$ cat config.mk
export PLATFORM = ihp-sg13g2
export DESIGN_NAME = lsu_port
export DESIGN_NICKNAME = d
export VERILOG_FILES = /design/src/rtl/lsu_pkg.sv /design/src/rtl/lsu_align.sv /design/src/rtl/lsu_port.sv
export SDC_FILE = /design/constraint.sdc
export NUM_CORES = 1
export LEC_CHECK = 0
export ABC_AREA = 1
export BUFFER_PORTS_ARGS = -buffer_cell sg13g2_buf_4
export CORE_MARGIN = 17
export CORE_UTILIZATION = 45
export CTS_CLUSTER_DIAMETER = 200
export DETAILED_ROUTE_END_ITERATION = 10
export PLACE_DENSITY = 0.7
export SKIP_LAST_GASP = 1
export SLEW_MARGIN = 20
export SYNTH_ARGS = -nofsm -noshare
export SYNTH_HDL_FRONTEND = slang
export SYNTH_SLANG_ARGS = --single-unit
$ cat constraint.sdc
create_clock -name clk -period 1.5 [get_ports clk]
set_input_delay 0.15 -clock clk [delete_from_list [all_inputs] [get_ports clk]]
set_output_delay 0.15 -clock clk [all_outputs]
set_load 0.1 [all_outputs]
$ cat src/rtl/lsu_pkg.sv
// Shared definitions for the load/store port: RV32I size codes, FSM states and defaults.
// The optional misalignment trap (LSU_MISALIGN_TRAP_EN) uses the misaligned() helper below.
package lsu_pkg;

  localparam int DMEM_SIZE_DEFAULT = 4096;

  localparam logic [2:0] F3_B  = 3'b000;
  localparam logic [2:0] F3_H  = 3'b001;
  localparam logic [2:0] F3_W  = 3'b010;
  localparam logic [2:0] F3_BU = 3'b100;
  localparam logic [2:0] F3_HU = 3'b101;

  typedef enum logic [1:0] {
    ST_IDLE   = 2'd0,
    ST_ACCESS = 2'd1,
    ST_MERGE  = 2'd2,
    ST_RESP   = 2'd3
  } lsu_state_e;

  // Stores only exist in signed-size form; unsigned codes are load-only.
  function automatic logic funct3_legal(input logic we, input logic [2:0] f3);
    logic ok;
    case (f3)
      F3_B, F3_H, F3_W: ok = 1'b1;
      F3_BU, F3_HU:     ok = ~we;
      default:          ok = 1'b0;
    endcase
    return ok;
  endfunction

  function automatic logic misaligned(input logic [2:0] f3, input logic [1:0] off);
    logic bad;
    case (f3)
      F3_H, F3_HU: bad = off[0];
      F3_W:        bad = (off != 2'b00);
      default:     bad = 1'b0;
    endcase
    return bad;
  endfunction

endpackage

$ cat src/rtl/lsu_align.sv
// Combinational lane logic: load extraction with sign/zero extension and sub-word store merge.
module lsu_align
  import lsu_pkg::*;
(
  input  logic [2:0]  funct3,
  input  logic [1:0]  byte_off,
  input  logic [31:0] word,
  input  logic [15:0] store_data,
  output logic [31:0] load_data,
  output logic [31:0] merge_data
);

  logic [7:0]  byte_s;
  logic [15:0] half_s;

  // Select the addressed byte and halfword lanes of the memory word.
  always_comb begin
    byte_s = 8'd0;
    case (byte_off)
      2'd0:    byte_s = word[7:0];
      2'd1:    byte_s = word[15:8];
      2'd2:    byte_s = word[23:16];
      2'd3:    byte_s = word[31:24];
      default: byte_s = 8'd0;
    endcase
    if (byte_off[1]) begin
      half_s = word[31:16];
    end else begin
      half_s = word[15:0];
    end
  end

  // Extend the selected lane to a full register value.
  always_comb begin
    load_data = 32'd0;
    case (funct3)
      F3_B:    load_data = {{24{byte_s[7]}}, byte_s};
      F3_H:    load_data = {{16{half_s[15]}}, half_s};
      F3_W:    load_data = word;
      F3_BU:   load_data = {24'd0, byte_s};
      F3_HU:   load_data = {16'd0, half_s};
      default: load_data = 32'd0;
    endcase
  end

  // Replace the addressed byte/half of the read word with store data.
  always_comb begin
    merge_data = word;
    case (funct3)
      F3_B: begin
        case (byte_off)
          2'd0:    merge_data[7:0]   = store_data[7:0];
          2'd1:    merge_data[15:8]  = store_data[7:0];
          2'd2:    merge_data[23:16] = store_data[7:0];
          2'd3:    merge_data[31:24] = store_data[7:0];
          default: merge_data = word;
        endcase
      end
      F3_H: begin
        if (byte_off[1]) begin
          merge_data[31:16] = store_data;
        end else begin
          merge_data[15:0] = store_data;
        end
      end
      default: merge_data = word;
    endcase
  end

endmodule

$ cat src/rtl/lsu_port.sv
// Single-outstanding RV32I load/store port to a word-wide data memory, byte stores done as RMW.
// Define LSU_MISALIGN_TRAP_EN to report misaligned half/word accesses as errors instead of aligning them.
module lsu_port
  import lsu_pkg::*;
#(
  parameter int DMEM_SIZE = DMEM_SIZE_DEFAULT
) (
  input  logic        clk,
  input  logic        rst_n,
  input  logic        req_valid,
  output logic        req_ready,
  input  logic        req_we,
  input  logic [2:0]  req_funct3,
  input  logic [31:0] req_addr,
  input  logic [31:0] req_wdata,
  output logic        rsp_valid,
  output logic [31:0] rsp_rdata,
  output logic        rsp_err,
  output logic        mem_read,
  output logic        mem_write,
  output logic [31:0] mem_addr,
  output logic [31:0] mem_wdata,
  input  logic [31:0] mem_rdata
);

  lsu_state_e  state_r;
  logic        we_r;
  logic [2:0]  funct3_r;
  logic [1:0]  off_r;
  logic [15:0] sdata_r;

  logic        mem_read_r;
  logic        mem_write_r;
  logic [31:0] mem_addr_r;
  logic [31:0] mem_wdata_r;
  logic        rsp_valid_r;
  logic [31:0] rsp_rdata_r;
  logic        rsp_err_r;

  logic        req_err_s;
  logic        req_sw_s;
  logic [31:0] load_data_s;
  logic [31:0] merge_data_s;

  lsu_align u_align (
    .funct3     (funct3_r),
    .byte_off   (off_r),
    .word       (mem_rdata),
    .store_data (sdata_r),
    .load_data  (load_data_s),
    .merge_data (merge_data_s)
  );

  // Classify the request presented in IDLE.
  always_comb begin
    req_sw_s  = req_we && (req_funct3 == F3_W);
    req_err_s = 1'b0;
    if (!funct3_legal(req_we, req_funct3)) begin
      req_err_s = 1'b1;
    end else if (req_addr >= 32'(DMEM_SIZE)) begin
      req_err_s = 1'b1;
`ifdef LSU_MISALIGN_TRAP_EN
    end else if (misaligned(req_funct3, req_addr[1:0])) begin
      req_err_s = 1'b1;
`endif
    end else begin
      req_err_s = 1'b0;
    end
  end

  // Main FSM with registered memory strobes and response.
  always_ff @(posedge clk or negedge rst_n) begin
    if (!rst_n) begin
      state_r     <= ST_IDLE;
      we_r        <= 1'b0;
      funct3_r    <= 3'd0;
      off_r       <= 2'd0;
      sdata_r     <= 16'd0;
      mem_read_r  <= 1'b0;
      mem_write_r <= 1'b0;
      mem_addr_r  <= 32'd0;
      mem_wdata_r <= 32'd0;
      rsp_valid_r <= 1'b0;
      rsp_rdata_r <= 32'd0;
      rsp_err_r   <= 1'b0;
    end else begin
      case (state_r)
        ST_IDLE: begin
          if (req_valid) begin
            we_r     <= req_we;
            funct3_r <= req_funct3;
            off_r    <= req_addr[1:0];
            sdata_r  <= req_wdata[15:0];
            if (req_err_s) begin
              state_r     <= ST_RESP;
              rsp_valid_r <= 1'b1;
              rsp_err_r   <= 1'b1;
              rsp_rdata_r <= 32'd0;
            end else begin
              state_r     <= ST_ACCESS;
              mem_addr_r  <= {req_addr[31:2], 2'b00};
              mem_read_r  <= ~req_sw_s;
              mem_write_r <= req_sw_s;
              mem_wdata_r <= req_sw_s ? req_wdata : 32'd0;
            end
          end else begin
            state_r <= ST_IDLE;
          end
        end
        ST_ACCESS: begin
          mem_read_r <= 1'b0;
          if (!we_r) begin
            state_r     <= ST_RESP;
            mem_addr_r  <= 32'd0;
            rsp_valid_r <= 1'b1;
            rsp_rdata_r <= load_data_s;
            rsp_err_r   <= 1'b0;
          end else if (funct3_r == F3_W) begin
            state_r     <= ST_RESP;
            mem_write_r <= 1'b0;
            mem_wdata_r <= 32'd0;
            mem_addr_r  <= 32'd0;
            rsp_valid_r <= 1'b1;
            rsp_rdata_r <= 32'd0;
            rsp_err_r   <= 1'b0;
          end else begin
            // Sub-word store: write back the merged word next cycle at the same address.
            state_r     <= ST_MERGE;
            mem_write_r <= 1'b1;
            mem_wdata_r <= merge_data_s;
          end
        end
        ST_MERGE: begin
          state_r     <= ST_RESP;
          mem_write_r <= 1'b0;
          mem_wdata_r <= 32'd0;
          mem_addr_r  <= 32'd0;
          rsp_valid_r <= 1'b1;
          rsp_rdata_r <= 32'd0;
          rsp_err_r   <= 1'b0;
        end
        ST_RESP: begin
          state_r     <= ST_IDLE;
          rsp_valid_r <= 1'b0;
          rsp_rdata_r <= 32'd0;
          rsp_err_r   <= 1'b0;
        end
        default: begin
          state_r     <= ST_IDLE;
          mem_read_r  <= 1'b0;
          mem_write_r <= 1'b0;
          mem_addr_r  <= 32'd0;
          mem_wdata_r <= 32'd0;
          rsp_valid_r <= 1'b0;
          rsp_rdata_r <= 32'd0;
          rsp_err_r   <= 1'b0;
        end
      endcase
    end
  end

  // Ready is gated by rst_n so it reads 0 during reset and 1 right after release.
  assign req_ready = rst_n & (state_r == ST_IDLE);
  assign rsp_valid = rsp_valid_r;
  assign rsp_rdata = rsp_rdata_r;
  assign rsp_err   = rsp_err_r;
  assign mem_read  = mem_read_r;
  assign mem_write = mem_write_r;
  assign mem_addr  = mem_addr_r;
  assign mem_wdata = mem_wdata_r;

endmodule

# Word-level counts from Yosys, hierarchy flattened
# Index checks and enable logic that the tools add are counted.
[word_totals]
ff_bits = 124
out_inout_bits = 101
wordCells = 99
[classes]
order_cmp = 1
eq_ne = 19
mux = 49
bitwise = 3
n_reduce_logical = 15
[ops]
columns = ["cell", "count"]
rows = [
  ["32-bit two-way mux", 12],
  ["32-bit case mux with 3 select lines", 3],
  ["32-bit case mux with 5 select lines", 1],
  ["32-bit case mux with 2 select lines", 1],
  ["16-bit two-way mux", 3],
  ["32-bit by 13-bit >= comparator with 1-bit output (second input constant)", 1],
  ["8-bit two-way mux", 4],
  ["8-bit case mux with 4 select lines", 1],
  ["1-bit two-way mux", 16],
  ["3-bit equality test (second input constant)", 4],
  ["2-bit equality test (second input constant)", 4],
  ["2-bit inequality test (second input constant)", 4],
  ["2-bit case mux with 4 select lines", 1],
  ["4-bit AND reduction", 2],
  ["3-bit by 1-bit equality test with 1-bit output (second input constant)", 2],
  ["3-bit by 2-bit equality test with 1-bit output (second input constant)", 2],
  ["3-bit zero test", 2],
  ["1-bit case mux with 3 select lines", 2],
  ["3-bit AND reduction", 2],
  ["2-bit by 1-bit equality test with 1-bit output (second input constant)", 2],
  ["2-bit zero test", 2],
  ["2-bit two-way mux", 2],
  ["1-bit case mux with 2 select lines", 2],
  ["1-bit case mux with 4 select lines", 1],
  ["9 further kinds", 11],
]

# Logic depth before layout (Yosys ltp)
# Gate-level depths: netlist of run 1.
[logic_depth]
ltp_word = 7
depth_mapped = 13

# Cells and area by module
# Synthesis of run 1 repeated with hierarchy kept, for this count alone.
[unflattened]
hier_cells = 933
hier_area_um2 = 12983.8
[modules_own_cells]
columns = ["module", "instances", "cells_each", "area_each_um2", "seq_area_each_um2"]
rows = [
  ["lsu_port", 1, 633, 10392.9, 5976.6],
  ["lsu_align", 1, 300, 2591.0, 0.0],
]

# Least setup slack after synthesis of run 1
# No wires, ideal clock.
[synth_timing]
path_kind = "reg2out"
from = "reg state_r[1]"
to = "out req_ready"
arrival_time_ps = 1032
path_slack_ps = 318
stages_incl_launch_ff = 4
cell_sequence = "dfrbpq_1 > nor2_2 > inv_1 > nor2b_1"
[synth_via]
elab_chain_len = 2
[synth_lines]
columns = ["element", "line", "text"]
rows = [
  ["start: declaration", "lsu_port.sv:26", "lsu_state_e state_r;"],
  ["start signal: assignment", "lsu_port.sv:74", "state_r <= ST_IDLE;"],
  ["start signal: assignment", "lsu_port.sv:95", "state_r <= ST_RESP;"],
  ["start signal: assignment", "lsu_port.sv:100", "state_r <= ST_ACCESS;"],
  ["2-bit zero test", "lsu_port.sv:163", "assign req_ready = rst_n & (state_r == ST_IDLE);"],
  ["1-bit bitwise AND", "lsu_port.sv:163", ""],
  ["end: declaration", "lsu_port.sv:11", "output logic req_ready,"],
]
# No other way between the ends.

# Worst setup path in the final report of run 1
[layout_timing]
from = "in req_funct3[2]"
to = "reg mem_read_r, in the netlist mem_read"
[layout_via]
elab_chain_len = 6
elab_cells_between_ends = 16
[layout_lines]
columns = ["element", "line", "text"]
rows = [
  ["start: declaration", "lsu_port.sv:13", "input logic [2:0] req_funct3,"],
  ["3-bit by 2-bit equality test with 1-bit output (tied with other cells)", "lsu_pkg.sv:23, lsu_port.sv:56", ""],
  ["3-bit OR reduction (tied with other cells)", "lsu_pkg.sv:23", "case (f3)"],
  ["1-bit case mux with 2 select lines or 1-bit inverter (tied branches)", "lsu_pkg.sv:23, lsu_port.sv:102", ""],
  ["1-bit two-way mux (on tied branches)", "lsu_port.sv:58, lsu_port.sv:94", ""],
  ["2-bit inequality test (no source line) or 1-bit two-way mux (tied branches)", "-", ""],
  ["3-bit AND reduction (no source line) or 1-bit case mux with 2 select lines (tied branches)", "-", ""],
  ["end signal: assignment", "lsu_port.sv:102", "mem_read_r <= ~req_sw_s;"],
  ["end: declaration", "lsu_port.sv:32", "logic mem_read_r;"],
]
# Parallel ways exist; a longest one is shown, timed or not. The select of a mux whose other input is x is not followed.
# A chain may end at the register's enable or synchronous reset.

==> metrics.txt, run 1 <==
Slew HR 87.39%; worst-path fanout max 3; via count 7155; CTS tree built; Die H 203.7 um; Initial Utilization 46.12%; Final #Nets 1380; antenna violations before repair 0; CTS Root Buffer Type buf_8; Pleak 0.7739 uW; Peak VDD IR 0.03156 V; Boundary Pins 204; Remaining Overflow, GRT 0; Synth Flop Type dfrbpq_1; compound-gate portion of the synthesized area 7.782%; failing checks max-fanout violations; worst hold path type input port to register; hold_ws 26.94 ps; proportion of synthesized area in mux cells 0%; top-count cell post-synth nand2_1; share of cells above drive strength 1 26.85%; Worst Reg-to-Reg Cells 12; commonest cells in the netlist nand2_1 (254), dfrbpq_1 (122), inv_1 (88), nand3_1 (75), o21ai_1 (74); status finished with violations; Initial DRC Count 332; Clock Latency Late Sink 370 ps; Max-Cap Viols 0; RSZ-0062 raised after global routing false; Slew @ Worst Pin 316.2 ps; n_taps 0; Sink Count 122; post-synthesis cell count 935; CTS clk-pin slew, worst paths 20 ps; ant diodes 0; H-tree levels 5; Port Buffers 201; XOR/XNOR Fraction of Synth Area 0%; synth unique cells 27; simple-gate share of the synthesized area 35.22%; DRC errors left 0; Setup CP Type input port to register; crit path DAT 1710 ps; WL/cell 25.77 um; Yosys reg bits 122; Yosys top cell area share 46.12%; Fill cells 1485; critical path data required time 1760 ps; number of vias per cell 5.585; Detail Route Antenna Nets 0; vias in the first global route 7310; largest family of logic cells by synthesized area simple AND/OR/NAND/NOR gates; clk buf depth 3; placed insts 1189; Worst Clk Skew 14.95 ps; max-fanout violation count 1; crit path time final 1454 ps; largest net degree at the start of global routing 17; num rows 44; die width 203.7 um; post-synthesis cell area 12960 um2; largest area contributor in the netlist dfrbpq_1; sequential-to-total area share from yosys stat 46.12%; first-pass GRT wire length 50.03 mm; Avg Cell Area, Syn 13.86 um2; worst reg-to-reg setup slack 150 ps; DRT Wirelength 33.02 mm; gpl congestion 0.5829; die area 41500 um2; endpoint class of the critical path register; total power divided by cell area 964.4 nW/um2; top cells by area, synth dfrbpq_1 (46%), nand2_1 (14%), nand3_1 (5.3%); number of buffers inserted during clock tree synthesis 49; Area growth syn-to-layout 39.05%; Max Clock Freq 687.6 MHz; endpoints failing setup 0; Final Max Tran Viols 0; Final Instance Count excl. Fillers 1281; first drt pass iteration count 5; setup_tns 0 ps; Fin. Hold Viols 0; startpoint class of the critical path input port; hold path depth 4; Core Area 28100 um2; Tcrit/Tclk final 96.96%; GRT Total Usage 10.57%; Detailed Place HPWL 26.68 mm; Ys Warns 1
[cells in the final DEF (no fill, tap or decap), drive strengths merged]
cell type	instances
buf	380
nand2	300
dfrbpq	122
inv	98
nand3	75
o21ai	74
nor2	68
nand4	44
dlygate4sd3	29
a21oi	25
and2	21
nand2b	15
nor2b	13
a22oi	8
nor3	5
tielo	2
or2	1
a21o	1
[layer usage]
| metal | up-vias | part of all wire, % | wire [um] | track usage, % |
|---|---|---|---|---|
| Metal1 | 3765 | - | - | - |
| Metal2 | 3227 | 53 | 17610 | 26.43 |
| Metal3 | 161 | 44 | 14500 | 16.88 |
| Metal4 | 2 | 2.6 | 870 | 0 |
| Metal5 | - | 0.11 | 35 | 0 |
[stage by stage]
stage	setup slack (ps)	area [um2]	total power (uW)	utilization, %
detailed placement	110.7	15940	12920	56.73
CTS	119.2	17850	17390	63.53
global route	1.025	18020	18200	64.13
finish	45.63	18020	17380	64.13
floorplan	317.8	12970	11370	-
global placement	157.8	15940	12840	56.73
[report_power, final]
part,switching [uW],internal (uW),total [uW]
registers,345,5720,6060
clock network,1230,3170,4390
logic,4910,2010,6920
[path summary, 6_finish.rpt]
check                                    from            end
worst max-delay path            req_funct3[2]       mem_read
worst min-delay path              req_addr[8]    mem_addr[8]
worst max register to register    funct3_r[0]  mem_wdata[31]
worst min register to register   mem_addr[31]   mem_addr[31]
max in group asynchronous               rst_n  rsp_rdata[16]
min in group asynchronous               rst_n   mem_addr[31]
[layout make-up]
cell class / count / area [um2] / area share, %
Sequential cell: 122 / 5977 / 33.17
Timing Repair Buffer: 360 / 4409 / 24.47
Tie cell: 2 / 14.52 / 0.08055
Inverter: 92 / 509.8 / 2.829
Clock buffer: 49 / 1504 / 8.347
Clock inverter: 6 / 32.66 / 0.1812
Multi-Input combinational cell: 650 / 5574 / 30.93
[sequential cells by signal, summed over array words and instances, names as in the netlist, 2 cells and up]
signal     count
funct3_r       3
mem_addr      30
mem_wdata     32
off_r          2
rsp_rdata     32
sdata_r       16
state_r        2
[kinds of logic after synthesis]
family / after synthesis
buffers and inverters: 162
flip-flops: 122
AO/OA/AOI/OAI: 108
other: 1
AND/OR/NAND/NOR: 542
[critical path: stages]
cell and delay, ps:
dlygate4sd3_1 370, buf_4 90, or2_1 110, nand2_1 40, nor2b_2 110, nand3_1 170, buf_1 110, buf_1 70
buf_1 70, buf_1 60, buf_1 70, buf_1 70, nor3_1 120, a21o_1 100
[what timing repair did]
item / in CTS / in global routing
setup buffers: 0 / 8
hold endpoints to repair: 25 / 6
resized for setup: 0 / 2
hold buffers: 23 / 6
endpoints found under the setup margin: 0 / 12
Power figures use the tool's default switching activity.
==> run 2: changes to the inputs <==
==> constraint.sdc (replaced) <==
create_clock -name clk -period 1.5 [get_ports clk]
set_input_delay 0.225 -clock clk [delete_from_list [all_inputs] [get_ports clk]]
set_output_delay 0.225 -clock clk [all_outputs]
set_load 0.1 [all_outputs]
==> run 2 against run 1 <==
Net effect: the run still ends with max-fanout violations unresolved; clock power about the same; register-to-register slack worse by 40 ps; final area down 2.7%; clock-buffer cell count unchanged; cell count down 2.8%; via count down 3.2%; sequential power about the same; largest cell class unchanged.
==> metrics.txt, run 2 (synthesized netlist as in run 1, its figures left out) <==
status finished with violations (unchanged); failing checks max-fanout violations (unchanged); share of cells above drive strength 1 27.39% (was 26.85%); Peak VDD IR 0.02109 V (was 0.03156 V); Boundary Pins 204 (unchanged); first-pass GRT wire length 49.10 mm (was 50.03 mm); Seq pwr share 34.8% (was 34.9%); Max-Cap Viols 0 (unchanged); first drt pass iteration count 4 (was 5); final std cell area, no fill 17540 um2 (was 18020 um2); endpoints failing setup 0 (unchanged); DRT Wirelength 32.52 mm (was 33.02 mm); Max Clock Freq 721.2 MHz (was 687.6 MHz); Worst Clk Skew 6.551 ps (was 14.95 ps); critical path data required time 1740 ps (was 1760 ps); gpl congestion 0.5870 (was 0.5829); Area growth syn-to-layout 35.34% (was 39.05%); Initial DRC Count 351 (was 332); largest net degree at the start of global routing 17 (unchanged); CTS Root Buffer Type buf_8 (unchanged); Clock Latency Late Sink 370 ps (about the same); Slew @ Worst Pin 314.8 ps (was 316.2 ps); Final Max Tran Viols 0 (unchanged); wl on Metal2 17.32 mm (was 17.61 mm); num rows 44 (unchanged); worst hold path type input port to register (unchanged); WL/cell 26.12 um (was 25.77 um); n_taps 0 (unchanged); RSZ-0062 raised after global routing false (unchanged); max incr delay on CP 280 ps (was 370 ps); Die H 203.7 um (unchanged); Pleak 0.7936 uW (was 0.7739 uW); setup_tns 0 ps (unchanged); GRT Total Usage 10.41% (was 10.57%); length of routed Metal4 wiring 700 um (was 870 um); Int Power 10920 uW (was 10900 uW); Core Area 28100 um2 (unchanged); Sink Count 122 (unchanged); Remaining Overflow, GRT 0 (unchanged); CP cell instances nor2_2 -> buf_1 -> nand3_1 -> nand2b_1 -> nand3_1 -> nand2_1 -> nand4_1 -> nand2_1 (was dlygate4sd3_1 -> buf_4 -> or2_1 -> nand2_1 -> nor2b_2 -> nand3_1 -> buf_1 -> buf_1 -> buf_1 -> buf_1 -> buf_1 -> buf_1 -> nor3_1 -> a21o_1); Tcrit/Tclk final 92.44% (was 96.96%); antenna violations before repair 0 (unchanged); most frequent cells in the layout nand2_1 (254), buf_4 (205), dfrbpq_1 (122), buf_1 (102), inv_1 (93) (was nand2_1 (254), buf_4 (204), dfrbpq_1 (122), buf_1 (106), inv_1 (93)); via count 6926 (was 7155); CTS clk-pin slew, worst paths 30 ps (was 20 ps); area taken by multi-input logic gates 5574 um2 (unchanged); Slew HR 87.44% (was 87.39%); endpoint class of the critical path register (unchanged); startpoint class of the critical path register (was input port); ant diodes 0 (unchanged); Sw Share 37.22% (was 37.30%); max-fanout violation count 1 (unchanged); vias in the first global route 7197 (was 7310); Port Buffers 201 (unchanged); Initial Utilization 46.12% (unchanged); crit path DAT 1630 ps (was 1710 ps); total power divided by cell area 992.1 nW/um2 (was 964.4 nW/um2); die width 203.7 um (unchanged); die area 41500 um2 (unchanged); Fill cells 1501 (was 1485); worst-path fanout max 8 (was 3); crit path time final 1387 ps (was 1454 ps); CTS tree built (unchanged); H-tree levels 5 (unchanged); Clock Power Share 25.4% (was 25.3%); number of buffers inserted during clock tree synthesis 49 (unchanged); slowest CP cell nand3_1 (was dlygate4sd3_1); Worst Reg-to-Reg Cells 8 (was 12); Seq. cell area 5977 um2 (unchanged); cts hold-fix bufs 0 (was 23); DRC errors left 0 (unchanged); Combinational Power Share 39.8% (about the same); Metal3 wire len 14.49 mm (was 14.50 mm); number of vias per cell 5.563 (was 5.585); Setup CP Type register to register (was input port to register); Switch Pwr 6477 uW (was 6482 uW); Fin. Hold Viols 0 (unchanged); hold path depth 3 (was 4); Detailed Place HPWL 26.82 mm (was 26.68 mm); clk buf depth 3 (unchanged); Final #Nets 1344 (was 1380); Power Total 17400 uW (was 17380 uW); Cell Area, Placed 15960 um2 (was 15940 um2); Detail Route Antenna Nets 0 (unchanged); most common cell after layout, fill and taps aside nand2_1 (unchanged)
==> run 2: cell count changes in the layout (fill, tap and decap cells not counted), sizes merged <==
cell         change
buf              -7
dlygate4sd3     -29
==> run 2: what timing repair did <==
action,4_1_cts,5_1_grt
endpoints found under the setup margin,0,11
gates resized for setup,0,1
setup buffers,0,4
==> run 2: area by class of cell <==
| class | count | share of cell area (%) |
|---|---|---|
| sequential | 122 | 34.07 |
| multi-input combinational | 650 | 31.78 |
| timing repair buffer | 324 | 22.40 |
| clock buffer | 49 | 8.576 |
| inverter | 92 | 2.907 |
| clock inverter | 6 | 0.1862 |
| tie | 2 | 0.08276 |
==> run 2: routing by layer <==
metal | up-vias | track usage, % | part of all wire, %
Metal1 | 3697 | - | -
Metal4 | 2 | 0 | 2.2
Metal5 | - | 0 | 0.046
Metal2 | 3106 | 25.62 | 53
Metal3 | 121 | 16.96 | 45
==> run 2: path summary, 6_finish.rpt <==
| path | start | end | slack, ps |
|---|---|---|---|
| worst max-delay path | funct3_r[1] | mem_wdata[17] | 110 |
| worst min-delay path | req_wdata[5] | sdata_r[5] | 20 |
| worst max register to register | funct3_r[1] | mem_wdata[17] | 110 |
| worst min register to register | mem_addr[31] | mem_addr[31] | 280 |
| max in group asynchronous | rst_n | rsp_rdata[21] | 860 |
| min in group asynchronous | rst_n | mem_addr[26] | 230 |
==> run 2: metrics by stage <==
step	utilization [%]	instances	worst slack, ps	hold slack (ps)
after floorplan	-	936	242.8	292.3
after global placement	56.81	1186	82.05	271.8
final	62.42	1245	113.4	24.33
after CTS	62.28	1241	132.3	7.383
after global routing	62.42	1245	6.063	4.335
after detailed placement	56.81	1186	85.06	273.2
==> run 2: critical path: cells and delay by family, from the launching register on <==
kind | cells | cell delay [ps]
buffers and inverters | 1 | 160
flip-flops | 1 | 200
AND/OR/NAND/NOR | 7 | 900
==> run 2: power by group through the flow <==
stage | sequential [uW] | clock [uW] | combinational [uW]
2_1_floorplan | 7990 | 0 | 3380
3_3_place_gp | 6090 | 0 | 6810
3_5_place_dp | 6100 | 0 | 6880
4_1_cts | 6070 | 4450 | 6900
5_1_grt | 6140 | 4600 | 7460
6_report | 6060 | 4420 | 6920
==> run 3: changes to the inputs <==
--- a/config.mk
+++ b/config.mk
@@ -11,7 +11,9 @@
 export CORE_UTILIZATION = 45
 export CTS_CLUSTER_DIAMETER = 200
 export DETAILED_ROUTE_END_ITERATION = 10
-export PLACE_DENSITY = 0.7
+export HOLD_SLACK_MARGIN = 0.02
+export PLACE_DENSITY_LB_ADDON = 0.15
+export SETUP_SLACK_MARGIN = 0.05
 export SKIP_LAST_GASP = 1
 export SLEW_MARGIN = 20
 export SYNTH_ARGS = -nofsm -noshare
==> run 3 against run 2 <==
Net effect: the flow still finishes with violations (max-fanout violations); sequential share of layout area fell by 0.80 points; wire length rose by 0.49%; clock skew rose by 8.8 ps; worst hold slack improved by 17 ps; core utilization rose by 1.5 points; combinational power rose by 2%; sequential power barely moved; worst setup slack got worse by 7.7 ps; die area did not move; first-iteration DRC count rose by 15%; final area rose by 2.4%.
==> metrics.txt, run 3 (synthesized netlist as in run 1, its figures left out) <==
status finished with violations (unchanged); failing checks max-fanout violations (unchanged); Max Clock Freq 717.2 MHz (was 721.2 MHz); ant diodes 0 (unchanged); die area 41500 um2 (unchanged); Initial Utilization 46.12% (unchanged); Initial DRC Count 402 (was 351); most frequent cells in the layout nand2_1 (254), buf_4 (206), dfrbpq_1 (122), buf_1 (111), inv_1 (94) (was nand2_1 (254), buf_4 (205), dfrbpq_1 (122), buf_1 (102), inv_1 (93)); gpl congestion 0.5507 (was 0.5870); Core Area 28100 um2 (unchanged); Detailed Place HPWL 26.52 mm (was 26.82 mm); endpoint class of the critical path register (unchanged); max-fanout violation count 1 (unchanged); placed insts 1195 (was 1186); Die H 203.7 um (unchanged); CTS clk-pin slew, worst paths 20 ps (was 30 ps); critical path data required time 1740 ps (about the same); DRC errors left 0 (unchanged); Peak VDD IR 0.02074 V (was 0.02109 V); Fin. Hold Viols 0 (unchanged); crit path DAT 1640 ps (was 1630 ps); Pleak 0.7662 uW (was 0.7936 uW); CTS Root Buffer Type buf_8 (unchanged); vias in the first global route 7272 (was 7197); largest net degree at the start of global routing 17 (unchanged); Max-Cap Viols 0 (unchanged); Sink Count 122 (unchanged); number of vias per cell 5.515 (was 5.563); Fill cells 1518 (was 1501); endpoints failing setup 0 (unchanged); H-tree levels 5 (unchanged); crit path time final 1394 ps (was 1387 ps); DRT Wirelength 32.68 mm (was 32.52 mm); Worst Clk Skew 15.37 ps (was 6.551 ps); Final Instance Count excl. Fillers 1276 (was 1245); via count 7037 (was 6926); Remaining Overflow, GRT 0 (unchanged); Clock Latency Late Sink 370 ps (about the same); setup_tns 0 ps (unchanged); antenna violations before repair 0 (unchanged); Detail Route Antenna Nets 0 (unchanged); worst hold path type input port to register (unchanged); RSZ-0062 raised after global routing false (unchanged); WL/cell 25.61 um (was 26.12 um); share of cells above drive strength 1 27.19% (was 27.39%); number of buffers inserted during clock tree synthesis 49 (unchanged); total power divided by cell area 976.6 nW/um2 (was 992.1 nW/um2); CTS tree built (unchanged); Final #Nets 1375 (was 1344); hold path depth 3 (unchanged); Worst Reg-to-Reg Cells 10 (was 8); clk buf depth 3 (unchanged); Power Total 17540 uW (was 17400 uW); Setup CP Type input port to register (was register to register); most common cell after layout, fill and taps aside nand2_1 (unchanged); first drt pass iteration count 5 (was 4); worst-path fanout max 8 (unchanged); Area growth syn-to-layout 38.58% (was 35.34%); startpoint class of the critical path input port (was register); Tcrit/Tclk final 92.95% (was 92.44%); die width 203.7 um (unchanged); Final Max Tran Viols 0 (unchanged); num rows 44 (unchanged); first-pass GRT wire length 49.57 mm (was 49.10 mm); Boundary Pins 204 (unchanged); Port Buffers 201 (unchanged); Slew @ Worst Pin 295.3 ps (was 314.8 ps); n_taps 0 (unchanged); GRT Total Usage 10.49% (was 10.41%); Slew HR 88.22% (was 87.44%)
## run 3: area by class of cell
cell class	instances	area (um2)	area share (%)
Clock inverter	6	32.66	0.1818
Multi-Input combinational cell	650	5581	31.07
Clock buffer	49	1504	8.375
Sequential cell	122	5977	33.28
Tie cell	2	14.52	0.08082
Inverter	92	508.0	2.829
Timing Repair Buffer	355	4344	24.18
## run 3: final timing paths
check | start | slack [ps] | end
max | req_funct3[2] | 110 | mem_wdata[16]
min | req_funct3[0] | 40 | funct3_r[0]
max reg2reg | off_r[1] | 150 | mem_wdata[12]
min reg2reg | mem_addr[19] | 280 | mem_addr[19]
max in group asynchronous | rst_n | 880 | mem_addr[7]
min in group asynchronous | rst_n | 90 | mem_wdata[18]
## run 3: report_power, final
part / internal, uW / switching, uW
combinational: 2150 / 4920
clock: 3170 / 1250
sequential: 5710 / 338
total: 11000 / 6500
## run 3: through the flow
| stage | hold WS (ps) | util (%) | cell area (um2) | setup slack (ps) |
|---|---|---|---|---|
| 2_1_floorplan | 292.3 | - | 12970 | 242.8 |
| 3_3_place_gp | 271.5 | 57.08 | 16040 | 88.35 |
| 3_5_place_dp | 272.8 | 57.08 | 16040 | 60.18 |
| 4_1_cts | 20.41 | 63.48 | 17840 | 90.99 |
| 5_1_grt | 26.36 | 63.91 | 17960 | 14.65 |
| 6_report | 41.45 | 63.91 | 17960 | 105.7 |
## run 3: critical path, stage by stage
cell and delay (ps):
dlygate4sd3_1 360, buf_4 80, or2_1 120, nand2_1 40
nor2b_2 110, nand3_1 160, nand2_2 70, nand3_1 80
buf_4 120, buf_1 170, nand2_2 50, nand2_1 60
## run 3: per-layer routing
metal,share of wire [%],track usage (%),wire (um)
Metal2,52,25.81,16950
Metal3,45,16.92,14640
Metal4,3.3,0.2142,1093
Metal5,0,0,0
## run 3: timing repair
action | in CTS | in global routing
setup buffers | 0 | 10
hold endpoints to repair | 16 | 0
gates resized for setup | 0 | 9
endpoints found under the setup margin | 0 | 50
hold buffers | 16 | 0
